$ cat config.mk
export PLATFORM = asap7
export DESIGN_NAME = corrige_hamming
export DESIGN_NICKNAME = d
export VERILOG_FILES = /design/src/rtl/hamming_pkg.sv /design/src/rtl/calcula_sindrome.sv /design/src/rtl/corrige_hamming.sv
export SDC_FILE = /design/constraint.sdc
export NUM_CORES = 1
export LEC_CHECK = 0
export BUFFER_PORTS_ARGS = -buffer_cell BUFx2_ASAP7_75t_R
export CORE_MARGIN = 1.5
export CORE_UTILIZATION = 50
export CORNER = BC
export CTS_BUF_LIST = BUFx4_ASAP7_75t_R
export DETAILED_ROUTE_END_ITERATION = 8
export PLACE_DENSITY_LB_ADDON = 0.1
export SYNTH_ARGS = -nofsm -noshare
export SYNTH_HDL_FRONTEND = slang
export SYNTH_SLANG_ARGS = --single-unit
$ cat constraint.sdc
# times in ps, capacitances in fF
create_clock -name clk -period 230 [get_ports clk]
set_input_delay 23 -clock clk [delete_from_list [all_inputs] [get_ports clk]]
set_output_delay 23 -clock clk [all_outputs]
set_load 2 [all_outputs]
$ cat src/rtl/hamming_pkg.sv
// Shared Hamming(15,11) constants and helpers used by the decoder, the
// syndrome sub-module and the matching 11->15 bit encoder.
package hamming_pkg;

  localparam int HAM_N = 15;
  localparam int HAM_K = 11;
  localparam int HAM_R = 4;

  // Bit indices of the parity bits (Hamming positions 1, 2, 4 and 8).
  localparam int POS_P1 = 0;
  localparam int POS_P2 = 1;
  localparam int POS_P4 = 3;
  localparam int POS_P8 = 7;

  // Syndrome bit k is the XOR of every codeword bit whose Hamming position
  // (index + 1) has bit k set.
  function automatic logic [HAM_R-1:0] sindrome_f(input logic [HAM_N-1:0] cw);
    logic [HAM_R-1:0] s;
    logic [3:0]       pos;
    s = '0;
    for (int i = 0; i < HAM_N; i++) begin
      pos = 4'(i + 1);
      for (int k = 0; k < HAM_R; k++) begin
        if (pos[k]) s[k] = s[k] ^ cw[i];
      end
    end
    return s;
  endfunction

  // Data bits sit at every position that is not a power of two.
  function automatic logic [HAM_K-1:0] extrai_dados_f(input logic [HAM_N-1:0] cw);
    return {cw[14:8], cw[6:4], cw[2]};
  endfunction

  // Encoder: place the data, then set each parity bit so that its own
  // syndrome bit becomes zero (each parity bit feeds only one syndrome bit).
  function automatic logic [HAM_N-1:0] codifica_f(input logic [HAM_K-1:0] d);
    logic [HAM_N-1:0] cw;
    logic [HAM_R-1:0] s;
    cw = {d[10:4], 1'b0, d[3:1], 1'b0, d[0], 2'b00};
    s  = sindrome_f(cw);
    cw[POS_P1] = s[0];
    cw[POS_P2] = s[1];
    cw[POS_P4] = s[2];
    cw[POS_P8] = s[3];
    return cw;
  endfunction

endpackage

$ cat src/rtl/calcula_sindrome.sv
// Combinational syndrome of a 15-bit Hamming codeword.
module calcula_sindrome
  import hamming_pkg::*;
(
  input  logic [14:0] codeword,
  output logic [3:0]  sindrome
);

  assign sindrome = sindrome_f(codeword);

endmodule

$ cat src/rtl/corrige_hamming.sv
// Two-stage streaming Hamming(15,11) single-error-correcting decoder with
// a saturating count of corrected words.
//
// Handshake: a word moves across a port on any rising edge where valid and
// ready are both high. A producer holds valid and its payload stable until
// that edge; ready never depends on in_valid. Here in_ready follows out_ready
// combinationally, and S2 outputs hold while out_ready is low.
module corrige_hamming
  import hamming_pkg::*;
#(
  parameter int CONT_W = 16
) (
  input  logic              clk,
  input  logic              rst,
  input  logic              in_valid,
  output logic              in_ready,
  input  logic [14:0]       entrada,
  output logic              out_valid,
  input  logic              out_ready,
  output logic [10:0]       saida,
  output logic [3:0]        sindrome,
  output logic              erro_corr,
  output logic [CONT_W-1:0] erro_count,
  input  logic              clr_count
);

  logic              s1_valid_q, s1_valid_d;
  logic [14:0]       s1_cw_q, s1_cw_d;
  logic [3:0]        s1_sind_q, s1_sind_d;
  logic              out_valid_q, out_valid_d;
  logic [10:0]       saida_q, saida_d;
  logic [3:0]        sindrome_q, sindrome_d;
  logic              erro_corr_q, erro_corr_d;
  logic [CONT_W-1:0] erro_count_q, erro_count_d;

  logic        adv1, adv2;
  logic [3:0]  sind_in;
  logic [3:0]  flip_idx;
  logic [14:0] cw_corr;

  calcula_sindrome u_sindrome (
    .codeword (entrada),
    .sindrome (sind_in)
  );

  // Stage advance: a stage may load when it is empty or its contents leave.
  always_comb begin
    adv2     = !out_valid_q || out_ready;
    adv1     = !s1_valid_q || adv2;
    in_ready = adv1;
  end

  // S1: capture the codeword and its syndrome.
  always_comb begin
    s1_valid_d = s1_valid_q;
    s1_cw_d    = s1_cw_q;
    s1_sind_d  = s1_sind_q;
    if (adv1) begin
      s1_valid_d = in_valid;
      if (in_valid) begin
        s1_cw_d   = entrada;
        s1_sind_d = sind_in;
      end
    end
  end

  // S2: flip the bit named by the syndrome and extract the data bits.
  always_comb begin
    flip_idx    = s1_sind_q - 4'd1;
    cw_corr     = s1_cw_q;
    if (s1_sind_q != 4'd0) cw_corr = s1_cw_q ^ (15'd1 << flip_idx);
    out_valid_d = out_valid_q;
    saida_d     = saida_q;
    sindrome_d  = sindrome_q;
    erro_corr_d = erro_corr_q;
    if (adv2) begin
      out_valid_d = s1_valid_q;
      if (s1_valid_q) begin
        saida_d     = extrai_dados_f(cw_corr);
        sindrome_d  = s1_sind_q;
        erro_corr_d = (s1_sind_q != 4'd0);
      end
    end
  end

  // Corrected-word counter: clear wins, otherwise saturating increment.
  always_comb begin
    erro_count_d = erro_count_q;
    if (clr_count) begin
      erro_count_d = '0;
    end else if (out_valid_q && out_ready && erro_corr_q &&
                 (erro_count_q != {CONT_W{1'b1}})) begin
      erro_count_d = erro_count_q + CONT_W'(1);
    end
  end

  // State registers, cleared asynchronously.
  always_ff @(posedge clk or posedge rst) begin
    if (rst) begin
      s1_valid_q   <= 1'b0;
      s1_cw_q      <= '0;
      s1_sind_q    <= '0;
      out_valid_q  <= 1'b0;
      saida_q      <= '0;
      sindrome_q   <= '0;
      erro_corr_q  <= 1'b0;
      erro_count_q <= '0;
    end else begin
      s1_valid_q   <= s1_valid_d;
      s1_cw_q      <= s1_cw_d;
      s1_sind_q    <= s1_sind_d;
      out_valid_q  <= out_valid_d;
      saida_q      <= saida_d;
      sindrome_q   <= sindrome_d;
      erro_corr_q  <= erro_corr_d;
      erro_count_q <= erro_count_d;
    end
  end

  assign out_valid  = out_valid_q;
  assign saida      = saida_q;
  assign sindrome   = sindrome_q;
  assign erro_corr  = erro_corr_q;
  assign erro_count = erro_count_q;

endmodule

==> qor.csv, run 1 <==
stage;metric;value;unit
synth;synthTopCellsByCount;DFFASRHQNx1, INVx1, XNOR2x2, OA21x2, AND2x2;
sta;drv_slew;0;
setup_path;slowest_stage;DFFASRHQNx1;
die;start_util;0.5189;
outcome;status;finished with violations;
clock_network;cts_inserted_buffers;5;
die;die-area;141.8;sq um
setup_path;crit_buf_inv;0;
placement;gp_congestion;0.5236;
setup_path;path_cells;OR5x1 -> OR4x2 -> OR5x1 -> XNOR2x2 -> AND2x2;
clock_network;cts_buffer_depth;2;
detailed_routing;wl_per_cell;1.560;um
setup_path;critical_path.top_delay_family;simple AND/OR/NAND/NOR gates;
power_and_ir_drop;power.total;909.1;uW
setup_path;cpMostUsedCell;OR5x1;
final_layout;fillers;465;
detailed_routing;firstDrtPassIters;2;
sta;hold_ws;-0.2415;ps
synth;avgSynthCellArea;0.1481;sq um
clock_network;ctsHtreeMaxLevel;2;
detailed_routing;viasPerCell;5.810;
synth;synthAdderAreaFrac;0;
placement;io_buffers;53;
sta;setup_viol;0;
synth;synth_compound_area_frac;0.1249;
setup_path;path_class;flop to flop;
synth;dominantRegCellSynth;DFFASRHQNx1;
synth;synth.distinct_cells;25;
outcome;violations;negative hold slack;
die;die_w;11.91;um
clock_network;clock_tree.root_cell;BUFx4;
sta;fmax;4499;MHz
setup_path;worstPathArrival;253;ps
setup_path;required;260;ps
setup_path;crit_path_end_kind;flop;
sta;relSlewSlack;0.6793;
synth;syn-cell-area;39.70;sq um
sta;post-route-min-period;222.3;ps
detailed_routing;wirelength;713;um
grt;grt_util_all_layers;0.06276;
sta;final-hold-violation-count;1;
setup_path;cp_max_fo;6;
final_layout;antenna_cells;0;
final_layout;register_area;18.57;sq um
clock_network;clk_pin_slew_worst_paths;20;ps
synth;synth_most_common_cell;DFFASRHQNx1;
detailed_routing;drc;0;
setup_path;slowest_delay;47;ps
die;io_pins;54;
sta;period_share;0.9663;
detailed_routing;vias;2655;
synth;synth-seq-cells;49;
synth;synthTopCellsByArea;DFFASRHQNx1, XNOR2x2, OA21x2;
power_and_ir_drop;ir_drop;0.004168;V
sta;tightest_slew;102.6;ps
synth;ys_async_sr_fraction;1.000;
final_layout;synthToLayoutAreaGrowth;24.97;%
die;core-area;76.52;sq um
detailed_routing;initialDrtViolationCount;71;
setup_path;setup.worst_path.start_class;flop;
synth;synth_comb_area_leader;simple AND/OR/NAND/NOR gates;
final_layout;nNetsFinal;412;
sta;finalSetupTns;0;ps
clock_network;cts_tree;done;
clock_network;clock_latency;43;ps
final_layout;drive_gt1_frac;0.4326;
synth;yosysSeqAreaShare;0.4679;
grt;grt_pass1_wl;1146;um
synth;yosysWarnings;1;
power_and_ir_drop;cellPowerDensity;18320;nW/um^2
detailed_routing;ant_nets;0;
final_layout;multiInputGateArea;18.71;sq um
power_and_ir_drop;p_leak;26.44;nW
final_layout;fin_util;0.6484;
flow_run;drv_cap;0;
grt;grt-ovfl-total;0;
die;fp.dieH;11.91;um
hold_path;hp-class;input pin to async pin;
synth;synth-xor-area-share;0.1535;
clock_network;clock-sinks;49;
synth;syn_inst;268;
placement;dp_hpwl;559.6;um
sta;fin_skew;3.304;ps
sta;rsz0062_at_grt;no;
synth;synthSimpleGateAreaFrac;0.1928;
synth;yosys.area.top_type;DFFASRHQNx1;
grt;grt_max_degree;35;
synth;synth_top_area_share;0.4679;
die;rows;32;
grt;grt_pass1_vias;2473;
==> what timing repair did <==
item | 4_1_cts | 5_1_grt
setup buffers | 0 | 0
hold buffers | 16 | 0
endpoints found under the hold margin | 16 | 0
resized for setup | 0 | 0
==> per-stage QoR <==
step	instance area (sq um)	setup WS, ps	hold WS (ps)	std cells
finish	49.62	7.743	-0.2415	457
detailed placement	47.71	9.862	35.67	433
global route	49.62	5.020	0.4325	457
global placement	47.71	11.05	35.23	433
floorplan	41.80	5.001	17.03	316
CTS	49.62	8.400	0.3749	457
==> cell type report <==
cell class	count	share of cell area
clock inverters	2	0.002645
well taps	64	0.03761
multi-input cells	169	0.3770
flip-flops and latches	49	0.3744
tie cells	49	0.04320
inverters	41	0.03614
repair buffers	77	0.1167
clock buffers	6	0.01234
==> registers in the layout, indices dropped and copies added, names as in the netlist <==
| name | cells |
|---|---|
| erro_count | 16 |
| s1_cw_q | 11 |
| saida | 11 |
| s1_sind_q | 4 |
| sindrome | 4 |
| erro_corr | 1 |
| out_valid | 1 |
| s1_valid_q | 1 |
==> path summary, 6_finish.rpt <==
| check | startpoint | to | slack (ps) | cells past startpoint |
|---|---|---|---|---|
| max | erro_count[3]$_DFFE_PP0P_ | erro_count[13]$_DFFE_PP0P_ | 8 | 5 |
| min | rst | sindrome[0]$_DFFE_PP0P_ | -0.2 | 2 |
| max reg2reg | erro_count[3]$_DFFE_PP0P_ | erro_count[13]$_DFFE_PP0P_ | 8 | 5 |
| min reg2reg | erro_count[15]$_DFFE_PP0P_ | erro_count[15]$_DFFE_PP0P_ | 45 | 1 |
| max in group asynchronous | rst | erro_corr$_DFFE_PP0P_ | 167 | 3 |
| min in group clk | out_ready | out_valid$_DFFE_PP0P_ | 1 | 3 |
==> metal layers <==
layer	vias to the layer above	GRT usage	wire length, um
M1	1060	-	-
M4	27	0.02647	75
M3	135	0.1092	312
M7	-	0	0
M2	1433	0.1571	303
M6	0	0	0
M5	0	0.01689	21
==> report_power, final <==
group	switching [mW]	internal, mW	total, mW
clock	0.100	0.0664	0.167
combinational	0.161	0.209	0.370
sequential	0.0415	0.331	0.372
total	0.303	0.606	0.909
==> cells by family (layout without fill, tap and decap cells) <==
kind of cell           count (synthesis)  after routing
flip-flops                            49             49
AND/OR/NAND/NOR                       82             82
other                                  1             49
buffers and inverters                 49            126
AO/OA/AOI/OAI                         49             49
XOR/XNOR                              38             38
==> cell usage in the layout, fill, tap and decap left out, drive strengths merged <==
cell | synthesis | layout
BUF | 8 | 83
DFFASRHQN | 49 | 49
TIEHI | 1 | 49
INV | 41 | 43
XNOR2 | 36 | 36
OA21 | 20 | 20
AND2 | 18 | 18
AO21 | 16 | 16
NAND2 | 16 | 16
AND3 | 13 | 13
OR3 | 13 | 13
OAI21 | 8 | 8
NOR2 | 6 | 6
OR5 | 4 | 4
AOI21 | 4 | 4
AND4 | 4 | 4
OR4 | 4 | 4
OR2 | 2 | 2
XOR2 | 2 | 2
OA211 | 1 | 1
NOR3 | 1 | 1
AND5 | 1 | 1
No activity file was read; power rests on OpenSTA's default activity.
==> run 2: changes to the inputs <==
Settings changed: ABC_AREA set to 1, PLACE_DENSITY set to 0.73, PLACE_DENSITY_LB_ADDON 0.1 to not set.
==> run 2 against run 1 <==
Compared with the run above:
- the flow now finishes without violations
- die area is 14% higher
- critical path depth is 3 higher
- clock skew is 0.43 ps higher
- hold slack better by 0.49 ps
- global-route usage is 0.12 points higher
- flip-flop and latch count stayed put
- critical endpoint is now erro_count[4]$_DFFE_PP0P_
- sequential share of layout area is 4.4 points lower
- non-clock buffer count is 4 lower
==> qor.csv, run 2 <==
stage;metric;value;unit;change
final_layout;final_cell_area;56.21;sq um;+13%
clock_network;clock_tree.root_cell;BUFx4;;
die;io_pins;54;;unchanged
setup_path;path_class;flop to flop;;
placement;gp_congestion;0.5494;;+4.9%
outcome;status;complete, no violations;;
die;start_util;0.5144;;-0.004419
synth;synth.distinct_cells;25;;unchanged
setup_path;cp_max_fo;13;;+7
sta;period_share;0.9349;;-0.03148
sta;finalWorstSetupSlack;14.98;ps;+7.239 ps
setup_path;path_cells;NOR2x2 -> NAND2x2 -> NOR2x2 -> AOI21x1 -> BUFx3 -> NAND2x1 -> NAND2x1 -> AOI21x1;;
setup_path;critical_path.top_delay_family;simple AND/OR/NAND/NOR gates;;
power_and_ir_drop;cellPowerDensity;16480;nW/um^2;-10%
clock_network;clk_pin_slew_worst_paths;21;ps;about the same
final_layout;synthToLayoutAreaGrowth;19.61;%;
sta;relSlewSlack;0.6761;;-0.003167
placement;io_buffers;53;;unchanged
flow_run;drv_cap;0;;unchanged
die;die_w;12.69;um;+6.6%
detailed_routing;firstDrtPassIters;2;;unchanged
sta;final-hold-violation-count;0;;-1
power_and_ir_drop;power.clock.fraction;0.175;;-0.009
sta;drv_slew;0;;unchanged
synth;synth_top_area_share;0.3953;;-0.07258
power_and_ir_drop;p_sw;368.2;uW;+21%
synth;dominantRegCellSynth;DFFASRHQNx1;;
detailed_routing;wirelength;814;um;+14%
final_layout;fillers;507;;+9.0%
setup_path;slowest_stage;DFFASRHQNx1;;
setup_path;crit_path_end_kind;flop;;
synth;yosysWarnings;1;;unchanged
power_and_ir_drop;swShare;0.3974;;+0.06403
clock_network;cts_tree;done;;
die;fp.dieH;12.69;um;+6.6%
detailed_routing;initialDrtViolationCount;72;;+1.4%
grt;grt-ovfl-total;0;;unchanged
detailed_routing;wl_per_cell;1.521;um;-2.5%
detailed_routing;wl_m2;337;um;+11%
detailed_routing;vias;3151;;+19%
final_layout;largest_reg_flops;16;;unchanged
placement;dp_hpwl;667.3;um;+19%
grt;grt_util_all_layers;0.06396;;+0.001202
detailed_routing;drc;0;;unchanged
clock_network;clock-sinks;49;;unchanged
placement;dp_cells;513;;+18%
synth;syn_inst;350;;+31%
final_layout;drive_gt1_frac;0.2774;;-0.1552
setup_path;timing.rr.start;erro_count[1]$_DFFE_PP0P_;;
power_and_ir_drop;p_leak;27.32;nW;+3.3%
final_layout;layout.cells.non_filler;535;;+17%
sta;post-route-min-period;215.0;ps;-7.240 ps
final_layout;nNetsFinal;484;;+17%
setup_path;slowest_delay;59;ps;+13 ps
grt;grt_max_degree;35;;unchanged
clock_network;cts_setup_buffers;0;;unchanged
die;rows;35;;+9.4%
sta;setup_viol;0;;unchanged
clock_network;cts_inserted_buffers;5;;unchanged
hold_path;hp-class;input pin to async pin;;
synth;ys_async_sr_fraction;1.000;;unchanged
setup_path;ff2ff_path_depth;8;;+3
setup_path;r2r_end;erro_count[4]$_DFFE_PP0P_;;
power_and_ir_drop;ir_drop;0.005041;V;+21%
grt;grt_pass1_vias;2987;;+21%
die;core-area;91.34;sq um;+19%
sta;finalSetupTns;0;ps;unchanged
synth;avgSynthCellArea;0.1343;sq um;-9.4%
detailed_routing;ant_nets;0;;unchanged
clock_network;clock_latency;44;ps;about the same
clock_network;ctsHtreeMaxLevel;2;;unchanged
sta;rsz0062_at_grt;no;;
setup_path;ff2ff_setup_slack;15;ps;+7 ps
sta;fin_skew;3.729;ps;+0.4256 ps
setup_path;worstPathArrival;247;ps;-5 ps
detailed_routing;viasPerCell;5.890;;+1.4%
sta;tightest_slew;103.6;ps;+1.014 ps
detailed_routing;wl_m3;383;um;+23%
clock_network;cts_buffer_depth;2;;unchanged
power_and_ir_drop;power_frac_seq;0.396;;-0.013
final_layout;antenna_cells;0;;unchanged
die;die-area;161.1;sq um;+14%
setup_path;setup.worst_path.start_class;flop;;
synth;synthTopCellsByCount;INVx1, DFFASRHQNx1, NOR2x1, AO21x1, NAND2x1;;
power_and_ir_drop;intPower;558.3;uW;-7.9%
setup_path;crit_buf_inv;1;;+1
setup_path;required;262;ps;+2 ps
sta;hold_ws;0.2512;ps;+0.4927 ps
synth;synth-seq-cells;49;;unchanged
sta;fmax;4651;MHz;+3.4%
synth;yosysSeqAreaShare;0.3953;;-0.07258
power_and_ir_drop;comb_power_share;0.429;;+0.022
synth;yosys.area.top_type;DFFASRHQNx1;;
grt;grt_pass1_wl;1385;um;+21%
placement;dp_slack;17.22;ps;+7.362 ps
synth;syn-cell-area;46.99;sq um;+18%
final_layout;final_common_cell;BUFx2;;
placement;place_area;54.47;sq um;+14%
detailed_routing;wl_m4;66;um;-12%
synth;synth_most_common_cell;INVx1;;
final_layout;final_cell_mix;BUFx2, INVx1, DFFASRHQNx1, TIEHIx1, NOR2x1;;
synth;synthTopCellsByArea;DFFASRHQNx1, NOR2x1, XOR2x2;;
[run 2: worst register-to-register path, delay by kind of cell, from the launching register on]
family	cells	stage delay (ps)
AND/OR/NAND/NOR	5	82
AO/OA/AOI/OAI	2	32
flip-flops	1	59
buffers and inverters	1	30
[run 2: worst max path at each step]
stage                         startpoint                         to  slack, ps  depth (start not counted)
6_report       erro_count[1]$_DFFE_PP0P_  erro_count[4]$_DFFE_PP0P_         15                          8
5_1_grt        erro_count[1]$_DFFE_PP0P_  erro_count[4]$_DFFE_PP0P_          6                          8
4_1_cts        erro_count[1]$_DFFE_PP0P_  erro_count[4]$_DFFE_PP0P_         15                          8
3_5_place_dp   erro_count[1]$_DFFE_PP0P_  erro_count[4]$_DFFE_PP0P_         17                          8
3_3_place_gp   erro_count[1]$_DFFE_PP0P_  erro_count[4]$_DFFE_PP0P_         21                          8
2_1_floorplan  erro_count[1]$_DFFE_PP0P_  erro_count[1]$_DFFE_PP0P_         25                          8
[run 2: cell type report]
cell class | instances | area [sq um] | area share
clock buffers | 5 | 0.5103 | 0.009079
clock inverters | 3 | 0.2041 | 0.003632
inverters | 62 | 2.726 | 0.04851
multi-input cells | 224 | 24.54 | 0.4366
flip-flops and latches | 49 | 18.57 | 0.3305
well taps | 70 | 2.041 | 0.03632
tie cells | 49 | 2.143 | 0.03813
repair buffers | 73 | 5.468 | 0.09728
[run 2: stage by stage]
step / total power [mW] / utilization
2_1_floorplan: 0.6939 / -
3_3_place_gp: 0.7655 / 0.5963
3_5_place_dp: 0.7696 / 0.5963
4_1_cts: 0.9337 / 0.6153
5_1_grt: 0.9644 / 0.6153
6_report: 0.9265 / 0.6153
[run 2: kinds of logic (layout without fill, tap and decap cells)]
family	Yosys count	after routing	share of synthesized area
flip-flops	49	49	0.3953
AND/OR/NAND/NOR	112	112	0.2299
XOR/XNOR	33	33	0.1126
AO/OA/AOI/OAI	79	79	0.1796
other	1	49	0.0009308
buffers and inverters	76	143	0.08160
[run 2: routing by layer]
| metal | GRT usage | up-vias | share of wire |
|---|---|---|---|
| M3 | 0.1236 | 154 | 0.47 |
| M6 | 0 | 0 | 0 |
| M5 | 0.01759 | 0 | 0.032 |
| M1 | - | 1269 | - |
| M4 | 0.01784 | 30 | 0.081 |
| M7 | 0 | - | 0 |
| M2 | 0.1531 | 1698 | 0.41 |
[run 2: what timing repair did]
item                                   4_1_cts  5_1_grt
endpoints found under the hold margin       17        0
hold buffers                                14        0
resized for setup                            0        0
[run 2: power by group through the flow]
| stage | combinational [mW] | sequential, mW | clock [mW] |
|---|---|---|---|
| after floorplan | 0.336 | 0.358 | 0 |
| after global placement | 0.391 | 0.374 | 0 |
| after detailed placement | 0.395 | 0.375 | 0 |
| after CTS | 0.401 | 0.367 | 0.165 |
| after global routing | 0.420 | 0.371 | 0.174 |
| final | 0.398 | 0.367 | 0.162 |
==> run 3: changes to the inputs <==
Settings changed: BUFFER_PORTS_ARGS -buffer_cell BUFx2_ASAP7_75t_R to -buffer_cell BUFx4_ASAP7_75t_R.
==> run 3 against run 2 <==
Compared with the run above:
- power grew 3.7%
- critical path depth unchanged
- count of clock-buffer cells in the layout rose by 1
- sequential share of layout area decreased by 0.84 points
- largest cell class unchanged
- largest power group unchanged
- highest routed layer unchanged
==> qor.csv, run 3 (synthesis gave the netlist of run 2 again) <==
stage;metric;value;unit;change
outcome;status;complete, no violations;;
die;rows;35;;unchanged
power_and_ir_drop;cellPowerDensity;16650;nW/um^2;+1.0%
die;die-area;161.1;sq um;unchanged
final_layout;layout.cells.non_filler;534;;-0.19%
placement;dp_hpwl;676.1;um;+1.3%
final_layout;final_common_cell;INVx1;;
sta;drv_slew;0;;unchanged
sta;final-hold-violation-count;0;;unchanged
sta;relSlewSlack;0.6546;;-0.02151
sta;finalSetupTns;0;ps;unchanged
final_layout;fin_util;0.6313;;+0.01596
detailed_routing;vias;3133;;-0.57%
placement;dp_cells;514;;+0.19%
sta;setup_viol;0;;unchanged
sta;fin_skew;3.273;ps;-0.4566 ps
detailed_routing;wl_m3;388;um;+1.3%
placement;gp_congestion;0.5502;;+0.15%
setup_path;r2r_end;erro_count[4]$_DFFE_PP0P_;;
sta;tightest_slew;110.5;ps;+6.883 ps
final_layout;final_cell_area;57.66;sq um;+2.6%
grt;grt_max_degree;30;;-14%
setup_path;ff2ff_setup_slack;13;ps;-2 ps
die;fp.dieH;12.69;um;unchanged
setup_path;required;262;ps;about the same
power_and_ir_drop;p_sw;366.0;uW;-0.61%
sta;fmax;4614;MHz;-0.79%
die;io_pins;54;;unchanged
setup_path;path_cells;NOR2x2 -> NAND2x2 -> NOR2x2 -> AOI21x1 -> BUFx3 -> NAND2x1 -> NAND2x1 -> AOI21x1;;
power_and_ir_drop;swShare;0.3811;;-0.01635
setup_path;crit_path_end_kind;flop;;
power_and_ir_drop;comb_power_share;0.443;;+0.014
power_and_ir_drop;power_frac_seq;0.382;;-0.014
setup_path;timing.rr.start;erro_count[1]$_DFFE_PP0P_;;
final_layout;drive_gt1_frac;0.2759;;-0.001557
grt;grt_pass1_vias;2962;;-0.84%
clock_network;clk_pin_slew_worst_paths;20;ps;about the same
detailed_routing;initialDrtViolationCount;53;;-26%
setup_path;setup.worst_path.start_class;flop;;
grt;grt-ovfl-total;0;;unchanged
final_layout;final_cell_mix;INVx1, BUFx4, DFFASRHQNx1, TIEHIx1, NOR2x1;;
detailed_routing;wirelength;831;um;+2.1%
final_layout;nNetsFinal;483;;-0.21%
placement;place_area;56.05;sq um;+2.9%
clock_network;clock_tree.root_cell;BUFx4;;
flow_run;drv_cap;0;;unchanged
detailed_routing;drc;0;;unchanged
detailed_routing;viasPerCell;5.867;;-0.39%
detailed_routing;firstDrtPassIters;3;;+1
final_layout;synthToLayoutAreaGrowth;22.71;%;
power_and_ir_drop;intPower;594.4;uW;+6.5%
detailed_routing;wl_per_cell;1.556;um;+2.3%
detailed_routing;wl_m4;57;um;-14%
final_layout;largest_reg_flops;16;;unchanged
setup_path;slowest_stage;DFFASRHQNx1;;
power_and_ir_drop;ir_drop;0.005931;V;+18%
sta;post-route-min-period;216.7;ps;+1.723 ps
final_layout;antenna_cells;0;;unchanged
clock_network;cts_buffer_depth;2;;unchanged
clock_network;clock-sinks;49;;unchanged
clock_network;ctsHtreeMaxLevel;2;;unchanged
hold_path;whs_endpoint;s1_cw_q[14]$_DFFE_PP0P_;;
sta;period_share;0.9424;;+0.007492
setup_path;path_class;flop to flop;;
sta;rsz0062_at_grt;no;;
grt;grt_util_all_layers;0.06461;;+0.0006463
detailed_routing;wl_m2;357;um;+5.9%
hold_path;hp-class;input pin to flop;;
setup_path;cp_max_fo;13;;unchanged
clock_network;clock_latency;44;ps;about the same
power_and_ir_drop;power.clock.fraction;0.175;;about the same
placement;io_buffers;53;;unchanged
die;start_util;0.5144;;unchanged
clock_network;cts_inserted_buffers;5;;unchanged
hold_path;hold_depth;2;;
die;core-area;91.34;sq um;unchanged
detailed_routing;ant_nets;0;;unchanged
power_and_ir_drop;p_leak;29.06;nW;+6.4%
setup_path;worstPathArrival;249;ps;+2 ps
grt;grt_pass1_wl;1406;um;+1.5%
setup_path;slowest_delay;60;ps;about the same
setup_path;ff2ff_path_depth;8;;unchanged
die;die_w;12.69;um;unchanged
hold_path;min_from;entrada[14];;
clock_network;post_cts_resize_count;0;;unchanged
clock_network;cts_tree;done;;
run 3: cell count changes in the layout (fill, tap and decap cells not counted):
cell and change:
BUFx6f -1, INVx3 -1, BUFx3 +2, BUFx4 +54, BUFx2 -55
run 3: power groups by stage:
stage                     sequential (mW)  clock, mW  combinational (mW)
after global routing                0.371      0.179               0.447
after floorplan                     0.358          0               0.336
after detailed placement            0.375          0               0.423
after CTS                           0.368      0.172               0.429
after global placement              0.374          0               0.420
final                               0.367      0.168               0.426
run 3: critical path: cells and delay by family, from the launching register on:
kind	cells	cell delay (ps)
and+or+nand+nor	5	80
buffers and inverters	1	30
DFF	1	60
AOI/OAI and AO/OA	2	32
run 3: through the flow:
step	worst slack (ps)	hold slack (ps)	power [mW]
after floorplan	25.38	24.31	0.6939
after global placement	20.67	38.16	0.7942
after detailed placement	15.34	38.17	0.7986
after CTS	13.12	0.2709	0.9683
after global routing	3.852	2.237	0.9973
final	13.26	2.871	0.9604
run 3: repair_timing:
| action | CTS | global route |
|---|---|---|
| hold buffers | 11 | 1 |
| setup buffers | 0 | 0 |
| endpoints found under the hold margin | 15 | 1 |
run 3: worst max-delay path by stage:
stage	start	endpoint	depth (start not counted)
finish	erro_count[1]$_DFFE_PP0P_	erro_count[4]$_DFFE_PP0P_	8
global route	erro_count[1]$_DFFE_PP0P_	erro_count[4]$_DFFE_PP0P_	8
CTS	erro_count[1]$_DFFE_PP0P_	erro_count[4]$_DFFE_PP0P_	8
detailed placement	erro_count[1]$_DFFE_PP0P_	erro_count[4]$_DFFE_PP0P_	8
global placement	erro_count[1]$_DFFE_PP0P_	erro_count[4]$_DFFE_PP0P_	8
floorplan	erro_count[1]$_DFFE_PP0P_	erro_count[1]$_DFFE_PP0P_	8
run 3: final cells by class:
type | instances | area, sq um
tie | 49 | 2.143
sequential | 49 | 18.57
inverter | 62 | 2.726
clock inverter | 2 | 0.1312
multi-input combinational | 224 | 24.54
clock buffer | 6 | 0.6124
fill | 511 | 33.68
timing repair buffer | 72 | 6.896
tap | 70 | 2.041
run 3: layer usage:
metal | track usage | share of wire
M2 | 0.1549 | 0.43
M3 | 0.1255 | 0.47
M4 | 0.01661 | 0.069
M5 | 0.01784 | 0.034
M6 | 0 | 0
M7 | 0 | 0
